<file path="src/rtl/fifo_cdc_pkg.sv">
// Shared helpers for the async FIFO pointer blocks (write side and read side).
// Gray/binary conversion at a fixed maximum width; callers zero-extend and truncate.
package fifo_cdc_pkg;

    localparam int PTR_MAX_W = 32;

    typedef logic [PTR_MAX_W-1:0] ptr_t;

    function automatic ptr_t bin2gray(input ptr_t b);
        return b ^ (b >> 1);
    endfunction

    // Zero-extended Gray inputs convert correctly because the extra top bits are 0.
    function automatic ptr_t gray2bin(input ptr_t g);
        ptr_t b;
        b[PTR_MAX_W-1] = g[PTR_MAX_W-1];
        for (int i = PTR_MAX_W - 2; i >= 0; i--) begin
            b[i] = b[i+1] ^ g[i];
        end
        return b;
    endfunction

    function automatic bit params_ok(input int addr_w, input int afull_thresh);
        return (addr_w >= 1) && (addr_w < PTR_MAX_W - 1) &&
               (afull_thresh >= 1) && (afull_thresh <= (1 << addr_w));
    endfunction

endpackage

</file>
<file path="src/rtl/fifo_wptr_full.sv">
// Write-domain pointer, full / almost-full / level / overflow logic of the async FIFO.
// The synchronized read pointer arrives already through the read->write sync_2ff.
module fifo_wptr_full
    import fifo_cdc_pkg::*;
#(
    parameter int ADDR_W       = 4,
    parameter int AFULL_THRESH = 2**ADDR_W - 2
) (
    input  logic              clk,
    input  logic              rst_n,
    input  logic              p_winc,
    input  logic [ADDR_W:0]   p_rptr_gray_sync,
    output logic [ADDR_W-1:0] p_waddr,
    output logic [ADDR_W:0]   p_wptr_gray,
    output logic              p_wfull,
    output logic              p_wafull,
    output logic [ADDR_W:0]   p_wlevel,
    output logic              p_wovf
);

    localparam int PW = ADDR_W + 1;

    if (!params_ok(ADDR_W, AFULL_THRESH)) begin : g_param_err
        $error("fifo_wptr_full: ADDR_W must be >= 1 and AFULL_THRESH in 1..2**ADDR_W");
    end

    localparam logic [ADDR_W:0] AFULL_L   = AFULL_THRESH[ADDR_W:0];
    // Top two Gray bits inverted marks "write pointer one lap ahead"; both bits when ADDR_W=1.
    localparam logic [ADDR_W:0] FULL_MASK = PW'(3) << (ADDR_W - 1);

    logic [ADDR_W:0] bin_q;
    logic [ADDR_W:0] gray_q;
    logic [ADDR_W:0] level_q;
    logic            full_q;
    logic            afull_q;
    logic            ovf_q;

    logic            wr_ok;
    logic [ADDR_W:0] bin_next;
    logic [ADDR_W:0] gray_next;
    logic [ADDR_W:0] rbin;
    logic [ADDR_W:0] level_next;
    logic            full_next;
    logic            afull_next;

    // The RAM write enable in the FIFO top must be this wr_ok, never raw p_winc.
    always_comb begin
        wr_ok      = p_winc & ~full_q;
        bin_next   = bin_q + PW'(wr_ok);
        gray_next  = PW'(bin2gray(ptr_t'(bin_next)));
        rbin       = PW'(gray2bin(ptr_t'(p_rptr_gray_sync)));
        level_next = bin_next - rbin;
        full_next  = (gray_next == (p_rptr_gray_sync ^ FULL_MASK));
        afull_next = (level_next >= AFULL_L);
    end

    // NOTE: state uses non-blocking assignments so every flop samples pre-edge values.
    always_ff @(posedge clk or negedge rst_n) begin
        if (!rst_n) begin
            bin_q   <= '0;
            gray_q  <= '0;
            level_q <= '0;
            full_q  <= 1'b0;
            afull_q <= 1'b0;
            ovf_q   <= 1'b0;
        end else begin
            bin_q   <= bin_next;
            gray_q  <= gray_next;
            level_q <= level_next;
            full_q  <= full_next;
            afull_q <= afull_next;
            ovf_q   <= p_winc & full_q;
        end
    end

    // Gray pointer goes to the CDC synchronizer straight from its flop.
    assign p_wptr_gray = gray_q;
    assign p_waddr     = bin_q[ADDR_W-1:0];
    assign p_wfull     = full_q;
    assign p_wafull    = afull_q;
    assign p_wlevel    = level_q;
    assign p_wovf      = ovf_q;

endmodule

</file>
<file path="config.mk">
export PLATFORM = asap7
export DESIGN_NAME = fifo_wptr_full
export DESIGN_NICKNAME = d
export VERILOG_FILES = /design/src/rtl/fifo_cdc_pkg.sv /design/src/rtl/fifo_wptr_full.sv
export SDC_FILE = /design/constraint.sdc
export NUM_CORES = 1
export LEC_CHECK = 0
export BUFFER_PORTS_ARGS = -buffer_cell BUFx2_ASAP7_75t_R
export CAP_MARGIN = 25
export CELL_PAD_IN_SITES_DETAIL_PLACEMENT = 1
export CELL_PAD_IN_SITES_GLOBAL_PLACEMENT = 2
export CORE_MARGIN = 2
export CORE_UTILIZATION = 36
export CORNER = TC
export CTS_CLUSTER_DIAMETER = 25
export CTS_CLUSTER_SIZE = 20
export DETAILED_ROUTE_END_ITERATION = 8
export GPL_TIMING_DRIVEN = 0
export HOLD_SLACK_MARGIN = 8.0
export MAX_ROUTING_LAYER = M5
export PLACE_DENSITY = 0.91
export RECOVER_POWER = 50
export SLEW_MARGIN = 20
export SYNTH_ARGS = -nofsm -noshare
export SYNTH_HDL_FRONTEND = slang
export SYNTH_SLANG_ARGS = --single-unit
</file>
<file path="constraint.sdc">
# times in ps, capacitances in fF
create_clock -name clk -period 550 [get_ports clk]
set_input_delay 110 -clock clk [delete_from_list [all_inputs] [get_ports clk]]
set_output_delay 110 -clock clk [all_outputs]
set_load 2 [all_outputs]
</file>
### After elaboration in Yosys (flattened, before gate mapping)

Cells that the tools add are included.

| storage, ports and cells | value |
|---|---|
| register bits after elaboration | 18 |
| input port bits | 8 |
| output and inout port bits | 17 |
| word-level logic and storage cells | 19 |

| operators by class | value |
|---|---|
| add/sub/neg operators | 2 |
| magnitude comparators | 1 |
| equal/unequal tests | 1 |
| bitwise operators | 9 |

Operator list:

| kind | number |
|---|---|
| adder 5 x 1 -> 5 bit | 1 |
| == test 5 bit | 1 |
| greater-or-equal comparator 5 x 4 -> 1 bit (second input constant) | 1 |
| subtractor 5 bit | 1 |
| bitwise XOR 5 x 4 -> 5 bit | 1 |
| bitwise XOR 1 bit | 4 |
| AND 1 bit | 2 |
| NOT 2 bit | 1 |
| NOT 1 bit | 1 |

### Depth between registers and ports, before layout

Gate-level depths: netlist of the first run.

| logic depth | value |
|---|---|
| depth in word-level cells | 6 |
| depth in mapped cells | 11 |
| mapped depth without buffers | 11 |

### Worst setup path after synthesis of the first run

No wires, ideal clock.

| path | value |
|---|---|
| path type | input to register |
| start | input port p_rptr_gray_sync[3] |
| end | register afull_q, in the netlist p_wafull |
| setup time | 19.0 ps |
| arrival | 439.5 ps |
| required time | 531.0 ps |
| setup slack | 91.5 ps |
| cell stages on the path | 11 |
| path buffers | 0 |
| cell sequence | XOR2x2 > XNOR2x2 > XNOR2x2 > XOR2x2 > AND2x2 > FAx1 > INVx1 > OR3x1 > OA221x2 > XOR2x2 > AO31x2 |

| between the ends | value |
|---|---|
| cells in the longest elaborated chain, start to end | 6 |

Ends and longest elaborated chain:

| what | line | RTL |
|---|---|---|
| start: declaration | fifo_wptr_full.sv:12 | `input logic [ADDR_W:0] p_rptr_gray_sync,` |
| bitwise XOR 1 bit * | fifo_cdc_pkg.sv:18 | `b[i] = b[i+1] ^ g[i];` |
| bitwise XOR 1 bit (3 in a row) | fifo_cdc_pkg.sv:18 |  |
| subtractor 5 bit * | fifo_wptr_full.sv:52 | `level_next = bin_next - rbin;` |
| via level_next[4] | fifo_wptr_full.sv:42 | `logic [ADDR_W:0] level_next;` |
| greater-or-equal comparator 5 x 4 -> 1 bit * | fifo_wptr_full.sv:54 | `afull_next = (level_next >= AFULL_L);` |
| via afull_next | fifo_wptr_full.sv:44 | `logic afull_next;` |
| end signal: assignment | fifo_wptr_full.sv:71 | `afull_q <= afull_next;` |
| end: declaration | fifo_wptr_full.sv:35 | `logic afull_q;` |

Mark *: on every way through the listed nets, which the timed path passes. The rest lies on a longest branch.

### Worst setup path in the final report of the first run

| path | value |
|---|---|
| start | input port p_rptr_gray_sync[4] |
| end | register afull_q, in the netlist p_wafull |

| between the ends | value |
|---|---|
| cells in the longest elaborated chain, start to end | 6 |

Ends and longest elaborated chain:

| what | line |
|---|---|
| bitwise XOR 1 bit (4 in a row) | fifo_cdc_pkg.sv:18 |
| subtractor 5 bit * | fifo_wptr_full.sv:52 |
| via level_next[4] | fifo_wptr_full.sv:42 |
| greater-or-equal comparator 5 x 4 -> 1 bit * | fifo_wptr_full.sv:54 |
| via afull_next | fifo_wptr_full.sv:44 |

Marked as above.

==> results of run 1 <==
==> how the worst max path moves through the flow <==
stage | start | end | slack, ps | cells past startpoint
after floorplan | p_rptr_gray_sync[3] | p_wafull$_DFF_PN0_ | 92 | 11
after global placement | p_rptr_gray_sync[4] | p_wafull$_DFF_PN0_ | 57 | 12
after detailed placement | p_rptr_gray_sync[4] | p_wafull$_DFF_PN0_ | 51 | 12
after CTS | p_rptr_gray_sync[4] | p_wafull$_DFF_PN0_ | 100 | 12
after global routing | p_rptr_gray_sync[4] | p_wafull$_DFF_PN0_ | 94 | 12
final | p_rptr_gray_sync[4] | p_wafull$_DFF_PN0_ | 99 | 12
==> power by group <==
part | internal [mW] | leakage (nW) | switching [mW]
clock network | 0.0132 | 0.512 | 0.0113
registers | 0.0653 | 3.01 | 0.0108
logic | 0.0977 | 8.59 | 0.0837
total | 0.176 | 12.1 | 0.106
==> layout by cell type, fill, tap and decap left out, types with 2 or more instances in the layout <==
cell type,count
BUFx2,28
INVx1,23
DFFASRHQNx1,17
TIEHIx1,17
XNOR2x2,13
AND2x2,8
OR2x2,6
OA21x2,5
XOR2x2,5
NAND2x1,3
NOR2x1,3
OR3x1,3
OA31x2,2
AND4x1,2
==> cell type report <==
type	count	area (µm²)	area share
multi-input cells	60	7.61	0.390
flip-flops and latches	17	6.44	0.330
repair buffers	24	1.75	0.0896
well taps	46	1.34	0.0687
inverters	25	1.14	0.0583
tie cells	17	0.744	0.0381
clock buffers	4	0.423	0.0217
plain buffers	1	0.0729	0.00373
==> through the flow <==
step | total power [mW] | instance area [µm²] | util | hold WS, ps
6_report | 0.282 | 19.5 | 0.485 | 67.2
5_1_grt | 0.295 | 19.5 | 0.485 | 66.9
3_3_place_gp | 0.259 | 19.2 | 0.476 | 78.5
4_1_cts | 0.286 | 19.6 | 0.487 | 66.9
3_5_place_dp | 0.262 | 19.2 | 0.476 | 79.4
2_1_floorplan | 0.226 | 16.1 | - | 79.6
==> cell families (layout without fill, tap and decap cells) <==
group                      Yosys count  after routing  synth area share
other                                1             17           0.00284
buffers and inverters               26             54            0.0787
xor gates and xnor gates            19             19             0.199
and+or+nand+nor                     27             27             0.162
adders and majority gates            2              2            0.0218
AOI/OAI and AO/OA                   12             12             0.117
DFF                                 17             17             0.419
==> metal layers <==
metal	global-route usage	vias to the layer above	wire [µm]
M1	-	381	-
M5	0.0220	0	22
M4	0.00761	15	16
M7	-	-	0
M6	-	0	0
M3	0.0683	40	144
M2	0.0628	507	104
==> sequential cells by signal, summed over array words and instances, names as in the netlist <==
signal / flops
bin_q: 5
p_wptr_gray: 4
p_wlevel: 5
p_wfull: 1
p_wafull: 1
p_wovf: 1
==> results.py, run 1 <==
metrics = {
    "sta": {
        "fin_skew_ps": 4.53,
        "post-route-period-util": 0.820,
        "final-hold-violation-count": 0,
        "setup_slack_ps": 99.2,
        "relSlewSlack": 0.771,
        "setup-tns-final_ps": 0,
        "fmax_mhz": 2220,
        "slew_viol_final": 0,
        "min_period_ps": 451,
        "rsz0062_at_grt": "false",
        "worst_pin_slew_ps": 73.2,
        "setup_viol": 0,
    },
    "grt": {
        "grtUsageTotal": 0.0429,
        "grt_pass1_vias": 988,
        "overflow": 0,
        "grt_pass1_wl_um": 465,
        "grt_max_degree": 18,
    },
    "critical_path": {
        "end_kind": "register",
        "crit_buf_inv": 2,
        "crit_fanout": 6,
        "rr_worst_depth": 10,
        "critPathTopFamily": "XOR/XNOR gates",
        "cp-start-kind": "input pin",
        "cp_data_arrival_time_ps": 479,
        "r2r-start": "p_wfull$_DFF_PN0_",
        "critPathMaxStageDelay_ps": 44,
        "r2r-end": "p_wafull$_DFF_PN0_",
        "critPathMostFrequentCell": "XOR2x2",
        "rrSetupSlack_ps": 185,
        "path_cells": "BUFx2 -> XOR2x2 -> XNOR2x2 -> XNOR2x2 -> XOR2x2 -> AND2x2 -> FAx1 -> INVx1 -> OR3x1 -> OA221x2 -> XOR2x2 -> AO31x2",
        "cpMaxStageDelayCell": "XOR2x2",
        "required_ps": 579,
        "critical_path_class": "input pin to register",
    },
    "clocking": {
        "post-cts-setup-buffer-count": 0,
        "numCtsBuffers": 3,
        "cts_resized": 0,
        "cts_buffer_depth": 2,
        "clk_pin_slew_worst_paths_ps": 31,
        "insertion_delay_ps": 45,
        "htreeDepth": 1,
        "cts.hold.buffers_added": 0,
        "cts.sinks": 17,
        "cts-root-buf": "BUFx2",
        "cts_tree": "done",
    },
    "placed_design": {
        "preCtsSetupSlack_ps": 50.7,
        "place_hpwl_um": 253,
        "dp.cells": 190,
        "io_buffers": 24,
        "routabilityCongestion": 0.505,
    },
    "floorplanning": {
        "num_rows": 23,
        "io_pins": 25,
        "die_w_um": 10.5,
        "core_area_um2": 40.2,
        "start_util": 0.382,
        "die_area_um2": 111,
        "die_h_um": 10.5,
    },
    "route": {
        "route.detailed.drc": 0,
        "firstDrtPassIters": 2,
        "wl_per_cell_um": 1.48,
        "routed_wl_um": 287,
        "dr_total_vias": 943,
        "vias_per_cell": 4.86,
        "ant_nets": 0,
        "drt-initial-drc-count": 11,
    },
    "synth": {
        "yosysMostFrequentCell": "INVx1",
        "synth_warnings": 1,
        "synth_ff_type": "DFFASRHQNx1",
        "syn_inst": 104,
        "ys_types": 27,
        "synth_common_cells": "23 x INVx1, 17 x DFFASRHQNx1, 13 x XNOR2x2, 7 x AND2x2, 6 x OR2x2",
        "synth-seq-area-share": 0.419,
        "ys_seq_elements": 17,
        "yosys.area.top_type": "DFFASRHQNx1",
        "netlist_top_cells_area": "DFFASRHQNx1 42%, XNOR2x2 14%, INVx1 6.5%",
        "synth_top_area_frac": 0.419,
        "synth_area_um2": 15.4,
        "ys_async_sr_fraction": 1.00,
        "syn_area_per_cell_um2": 0.148,
    },
    "cells_and_area": {
        "fillers": 279,
        "stdcell_count": 194,
        "drive_gt1_frac": 0.514,
        "n_antenna_cell": 0,
        "area_growth_pct": 26.9,
        "fin_nets": 158,
    },
    "pwr": {
        "p_per_area_mw_per_mm2": 14400,
        "p_leak_nw": 12.1,
        "peakVddDrop_mv": 3.65,
    },
    "run": {
        "drv_cap": 0,
    },
    "status": {
        "status": "finished clean",
    },
    "min_path": {
        "hp-class": "input pin to asynchronous set/reset pin",
    },
}
(Power assumes the default switching activity.)
==> run 2: changes to the inputs <==
--- a/config.mk
+++ b/config.mk
@@ -10,7 +10,7 @@
 export CELL_PAD_IN_SITES_DETAIL_PLACEMENT = 1
 export CELL_PAD_IN_SITES_GLOBAL_PLACEMENT = 2
 export CORE_MARGIN = 2
-export CORE_UTILIZATION = 36
+export CORE_UTILIZATION = 32
 export CORNER = TC
 export CTS_CLUSTER_DIAMETER = 25
 export CTS_CLUSTER_SIZE = 20
@@ -18,7 +18,7 @@
 export GPL_TIMING_DRIVEN = 0
 export HOLD_SLACK_MARGIN = 8.0
 export MAX_ROUTING_LAYER = M5
-export PLACE_DENSITY = 0.91
+export PLACE_DENSITY = 0.86
 export RECOVER_POWER = 50
 export SLEW_MARGIN = 20
 export SYNTH_ARGS = -nofsm -noshare
==> constraint.sdc (replaced) <==
# times in ps, capacitances in fF
create_clock -name clk -period 370 [get_ports clk]
set_input_delay 74 -clock clk [delete_from_list [all_inputs] [get_ports clk]]
set_output_delay 74 -clock clk [all_outputs]
set_load 2 [all_outputs]
==> results.py, run 2 (synthesized netlist as in run 1, its figures left out) <==
metrics = {
    "route": {
        "wl_per_cell_um": 1.49,
        "route.detailed.drc": 0,
        "vias_per_cell": 4.73,
        "ant_nets": 0,
        "firstDrtPassIters": 2,
        "routed_wl_um": 304,
        "drt-initial-drc-count": 19,
        "dr_total_vias": 965,
    },
    "grt": {
        "grt_pass1_wl_um": 478,
        "grt_pass1_vias": 979,
        "overflow": 0,
        "grt_max_degree": 18,
        "grtUsageTotal": 0.0417,
    },
    "critical_path": {
        "required_ps": 397,
        "r2r-end": "p_wafull$_DFF_PN0_",
        "rr_worst_depth": 10,
        "critPathMostFrequentCell": "XOR2x2",
        "crit_fanout": 2,
        "cp-start-kind": "input pin",
        "end_kind": "register",
        "rrSetupSlack_ps": 4,
        "critical_path_class": "input pin to register",
        "r2r-start": "p_wfull$_DFF_PN0_",
        "critPathMaxStageDelay_ps": 38,
        "cpMaxStageDelayCell": "XNOR2x2",
        "path_cells": "BUFx12f -> XOR2x2 -> XNOR2x2 -> XNOR2x2 -> XOR2x2 -> AND2x4 -> FAx1 -> INVx1 -> OR3x1 -> OA221x2 -> XOR2x2 -> AO31x2",
        "cp_data_arrival_time_ps": 421,
    },
    "status": {
        "violations": "negative setup slack",
        "status": "complete, but fails checks",
    },
    "min_path": {
        "hp-class": "input pin to asynchronous set/reset pin",
    },
    "sta": {
        "fin_skew_ps": 3.59,
        "final-hold-violation-count": 0,
        "post-route-period-util": 1.06,
        "slew_viol_final": 0,
        "hold_ws_ps": 31.3,
        "min_period_ps": 393,
        "relSlewSlack": 0.774,
        "setup_viol": 2,
        "fmax_mhz": 2540,
        "rsz0062_at_grt": "true",
        "worst_pin_slew_ps": 72.3,
        "setup_slack_ps": -23.1,
    },
    "pwr": {
        "p_comb_frac": 0.664,
        "switchingPower_mw": 0.160,
        "peakVddDrop_mv": 2.73,
        "p_per_area_mw_per_mm2": 20400,
        "p_clk_frac": 0.065,
        "p_leak_nw": 13.4,
        "sw_frac_of_total": 0.381,
        "seqPwrFrac": 0.271,
        "internal_power_mw": 0.260,
    },
    "floorplanning": {
        "io_pins": 25,
        "core_area_um2": 46.3,
        "num_rows": 25,
        "die_area_um2": 120,
        "die_w_um": 10.9,
        "start_util": 0.332,
        "die_h_um": 10.9,
    },
    "cells_and_area": {
        "fin_nets": 164,
        "drive_gt1_frac": 0.539,
        "area_growth_pct": 33.6,
        "n_antenna_cell": 0,
        "final_cell_mix": "27 x BUFx2, 23 x INVx1, 17 x DFFASRHQNx1, 17 x TIEHIx1, 13 x XNOR2x2",
        "fillers": 289,
        "regArea_um2": 6.44,
        "final_core_util": 0.444,
        "layout_commonest_cell": "BUFx2",
        "multi_input_area_um2": 7.74,
    },
    "clocking": {
        "insertion_delay_ps": 44,
        "cts_buffer_depth": 2,
        "cts.sinks": 17,
        "cts_tree": "done",
        "numCtsBuffers": 3,
        "cts.hold.buffers_added": 0,
        "clk_pin_slew_worst_paths_ps": 29,
        "cts-root-buf": "BUFx2",
        "htreeDepth": 1,
    },
    "placed_design": {
        "routabilityCongestion": 0.504,
        "place_hpwl_um": 256,
        "io_buffers": 24,
    },
    "run": {
        "drv_cap": 0,
    },
}
## run 2: cell types whose count changed in the layout (fill, tap and decap cells not counted)
cell	delta
AND2x2	-2
AND2x4	+2
AND4x1	-1
AND4x2	+1
BUFx10	-1
BUFx12f	+2
BUFx2	-1
BUFx3	+6
## run 2: area by class of cell
cell class	instances	area share
Buffer	1	0.00355
Clock buffer	4	0.0142
Inverter	25	0.0554
Multi-Input combinational cell	60	0.377
Sequential cell	17	0.314
Tap cell	50	0.0710
Tie cell	17	0.0362
Timing Repair Buffer	30	0.129
## run 2: worst max path at each step
| stage | startpoint | to | slack (ps) | cells past startpoint |
|---|---|---|---|---|
| 2_1_floorplan | p_rptr_gray_sync[3] | p_wafull$_DFF_PN0_ | -51 | 11 |
| 3_3_place_gp | p_rptr_gray_sync[4] | p_wafull$_DFF_PN0_ | -88 | 12 |
| 6_report | p_rptr_gray_sync[3] | p_wafull$_DFF_PN0_ | -23 | 12 |
| 4_1_cts | p_rptr_gray_sync[4] | p_wafull$_DFF_PN0_ | -21 | 12 |
| 5_1_grt | p_rptr_gray_sync[3] | p_wafull$_DFF_PN0_ | -27 | 12 |
| 3_5_place_dp | p_rptr_gray_sync[4] | p_wafull$_DFF_PN0_ | -95 | 12 |
## run 2: layer usage
metal | wire, µm | share of wire | track usage
M6 | 0 | 0 | -
M2 | 104 | 0.34 | 0.0547
M5 | 22 | 0.072 | 0.0234
M3 | 153 | 0.50 | 0.0659
M7 | 0 | 0 | -
M4 | 24 | 0.079 | 0.0129
## run 2: through the flow
step	power [mW]	cell area, µm²	setup slack [ps]	TNS (ps)	instances
2_1_floorplan	0.338	16.1	-50.8	-92.0	120
3_3_place_gp	0.388	19.3	-87.7	-201	194
3_5_place_dp	0.392	19.3	-94.5	-220	194
4_1_cts	0.424	20.5	-21.5	-21.5	204
5_1_grt	0.435	20.5	-27.0	-31.0	204
6_report	0.419	20.5	-23.1	-23.5	204
## run 2: power groups by stage
stage                     registers [mW]  clock network (mW)  logic (mW)
after CTS                          0.114              0.0282       0.282
after floorplan                    0.114                   0       0.224
final                              0.114              0.0273       0.279
after global routing               0.115              0.0292       0.291
after global placement             0.115                   0       0.273
after detailed placement           0.116                   0       0.276
## run 2: critical path: cells and delay by family
| kind | cells | cell delay [ps] |
|---|---|---|
| AOI/OAI and AO/OA | 2 | 57 |
| xor gates and xnor gates | 5 | 170 |
| adders and majority gates | 1 | 33 |
| and+or+nand+nor | 2 | 52 |
| buffers and inverters | 2 | 32 |
## run 2: what timing repair did
| action | in CTS | in global routing |
|---|---|---|
| pin swaps | 8 | 3 |
| setup buffers | 6 | 0 |
| gates cloned | 0 | 0 |
| gates resized for setup | 8 | 0 |
| setup endpoints to repair | 3 | 2 |
==> run 3: changes to the inputs <==
--- a/config.mk
+++ b/config.mk
@@ -9,6 +9,7 @@
 export CAP_MARGIN = 25
 export CELL_PAD_IN_SITES_DETAIL_PLACEMENT = 1
 export CELL_PAD_IN_SITES_GLOBAL_PLACEMENT = 2
+export CORE_ASPECT_RATIO = 1.75
 export CORE_MARGIN = 2
 export CORE_UTILIZATION = 32
 export CORNER = TC
==> results.py, run 3 (synthesized netlist as in run 1, its figures left out) <==
metrics = {
    "clocking": {
        "cts_buffer_depth": 2,
        "htreeDepth": 1,
        "cts.hold.buffers_added": 0,
        "numCtsBuffers": 3,
        "cts.sinks": 17,
        "insertion_delay_ps": 45,
        "cts_tree": "done",
        "cts-root-buf": "BUFx2",
        "clk_pin_slew_worst_paths_ps": 30,
    },
    "placed_design": {
        "io_buffers": 24,
        "preCtsSetupSlack_ps": -95.0,
        "place_hpwl_um": 278,
        "routabilityCongestion": 0.481,
    },
    "sta": {
        "worst_pin_slew_ps": 76.0,
        "setup_slack_ps": -21.8,
        "hold_ws_ps": 32.2,
        "relSlewSlack": 0.762,
        "fmax_mhz": 2550,
        "setup_viol": 1,
        "post-route-period-util": 1.06,
        "final-hold-violation-count": 0,
        "rsz0062_at_grt": "true",
        "fin_skew_ps": 4.06,
        "slew_viol_final": 0,
        "min_period_ps": 392,
    },
    "route": {
        "dr_wl_m3_um": 186,
        "dr_total_vias": 998,
        "route.detailed.drc": 0,
        "firstDrtPassIters": 3,
        "ant_nets": 0,
        "m2_length_um": 97,
        "routed_wl_um": 320,
        "wl_per_cell_um": 1.45,
        "vias_per_cell": 4.54,
        "drt-initial-drc-count": 25,
        "wl_m4_um": 18,
    },
    "critical_path": {
        "r2r-start": "p_wfull$_DFF_PN0_",
        "crit_fanout": 2,
        "rrSetupSlack_ps": 3,
        "end_kind": "register",
        "critical_path_class": "input pin to register",
        "cp-start-kind": "input pin",
        "rr_worst_depth": 10,
        "cp_data_arrival_time_ps": 420,
        "required_ps": 398,
        "r2r-end": "p_wafull$_DFF_PN0_",
    },
    "grt": {
        "grt_max_degree": 18,
        "grt_pass1_wl_um": 507,
        "grtUsageTotal": 0.0425,
        "overflow": 0,
        "grt_pass1_vias": 1084,
    },
    "floorplanning": {
        "core_area_um2": 46.2,
        "die_h_um": 13.2,
        "io_pins": 25,
        "die_area_um2": 122,
        "die_w_um": 9.24,
        "start_util": 0.333,
        "num_rows": 33,
    },
    "status": {
        "violations": "negative setup slack",
        "status": "complete, but fails checks",
    },
    "cells_and_area": {
        "drive_gt1_frac": 0.539,
        "layout_commonest_cell": "BUFx2",
        "area_growth_pct": 36.6,
        "fin_nets": 164,
        "n_antenna_cell": 0,
        "final_cell_mix": "27 x BUFx2, 23 x INVx1, 17 x DFFASRHQNx1, 17 x TIEHIx1, 13 x XNOR2x2",
        "fillers": 305,
    },
    "pwr": {
        "p_clk_frac": 0.066,
        "peakVddDrop_mv": 5.42,
        "switchingPower_mw": 0.161,
        "internal_power_mw": 0.260,
        "p_leak_nw": 13.4,
        "sw_frac_of_total": 0.382,
        "p_comb_frac": 0.665,
        "p_per_area_mw_per_mm2": 20100,
        "p_total_mw": 0.422,
        "seqPwrFrac": 0.269,
    },
    "run": {
        "drv_cap": 0,
    },
    "min_path": {
        "hp-class": "input pin to asynchronous set/reset pin",
    },
}
run 3: power groups by stage:
stage               combinational, mW  clock (mW)  sequential, mW
floorplan                       0.224           0           0.114
global placement                0.274           0           0.115
detailed placement              0.278           0           0.116
CTS                             0.283      0.0282           0.114
global route                    0.296      0.0300           0.116
finish                          0.280      0.0279           0.114
run 3: cell type report:
| cell class | instances | area, µm² | area share |
|---|---|---|---|
| repair buffers | 30 | 2.65 | 0.126 |
| multi-input cells | 60 | 7.74 | 0.368 |
| plain buffers | 1 | 0.0729 | 0.00347 |
| inverters | 25 | 1.14 | 0.0541 |
| tie cells | 17 | 0.744 | 0.0354 |
| clock buffers | 4 | 0.292 | 0.0139 |
| well taps | 66 | 1.92 | 0.0916 |
| flip-flops and latches | 17 | 6.44 | 0.307 |
run 3: routing by layer:
metal	track usage	vias up	part of all wire
M4	0.00823	15	0.056
M3	0.0781	38	0.58
M5	0.0197	0	0.053
M2	0.0504	552	0.30
M1	-	393	-
M6	-	0	0
M7	-	-	0
run 3: critical path, cell delays in order:
cell and delay, ps:
BUFx12f 13, XOR2x2 35, XNOR2x2 38, XNOR2x2 32
XOR2x2 30, AND2x4 21, FAx1 33, INVx1 20
OR3x1 31, OA221x2 33, XOR2x2 35, AO31x2 24
run 3: stage by stage:
stage	area, µm²	util	instances	setup TNS, ps
2_1_floorplan	16.1	-	120	-92.0
3_3_place_gp	19.8	0.429	210	-201
3_5_place_dp	19.8	0.429	210	-219
4_1_cts	20.7	0.449	218	-22.0
5_1_grt	21.0	0.455	220	-32.4
6_report	21.0	0.455	220	-21.8
run 3: worst max path at each step:
stage	from	endpoint	slack (ps)	cells after the start
2_1_floorplan	p_rptr_gray_sync[3]	p_wafull$_DFF_PN0_	-51	11
3_3_place_gp	p_rptr_gray_sync[4]	p_wafull$_DFF_PN0_	-88	12
3_5_place_dp	p_rptr_gray_sync[4]	p_wafull$_DFF_PN0_	-95	12
4_1_cts	p_rptr_gray_sync[4]	p_wafull$_DFF_PN0_	-22	12
5_1_grt	p_rptr_gray_sync[4]	p_wafull$_DFF_PN0_	-28	12
6_report	p_rptr_gray_sync[4]	p_wafull$_DFF_PN0_	-22	12
run 3: timing repair:
action,4_1_cts,5_1_grt
gates resized for setup,7,1
endpoints found under the setup margin,3,2
pin swaps,8,5
setup buffers,4,2
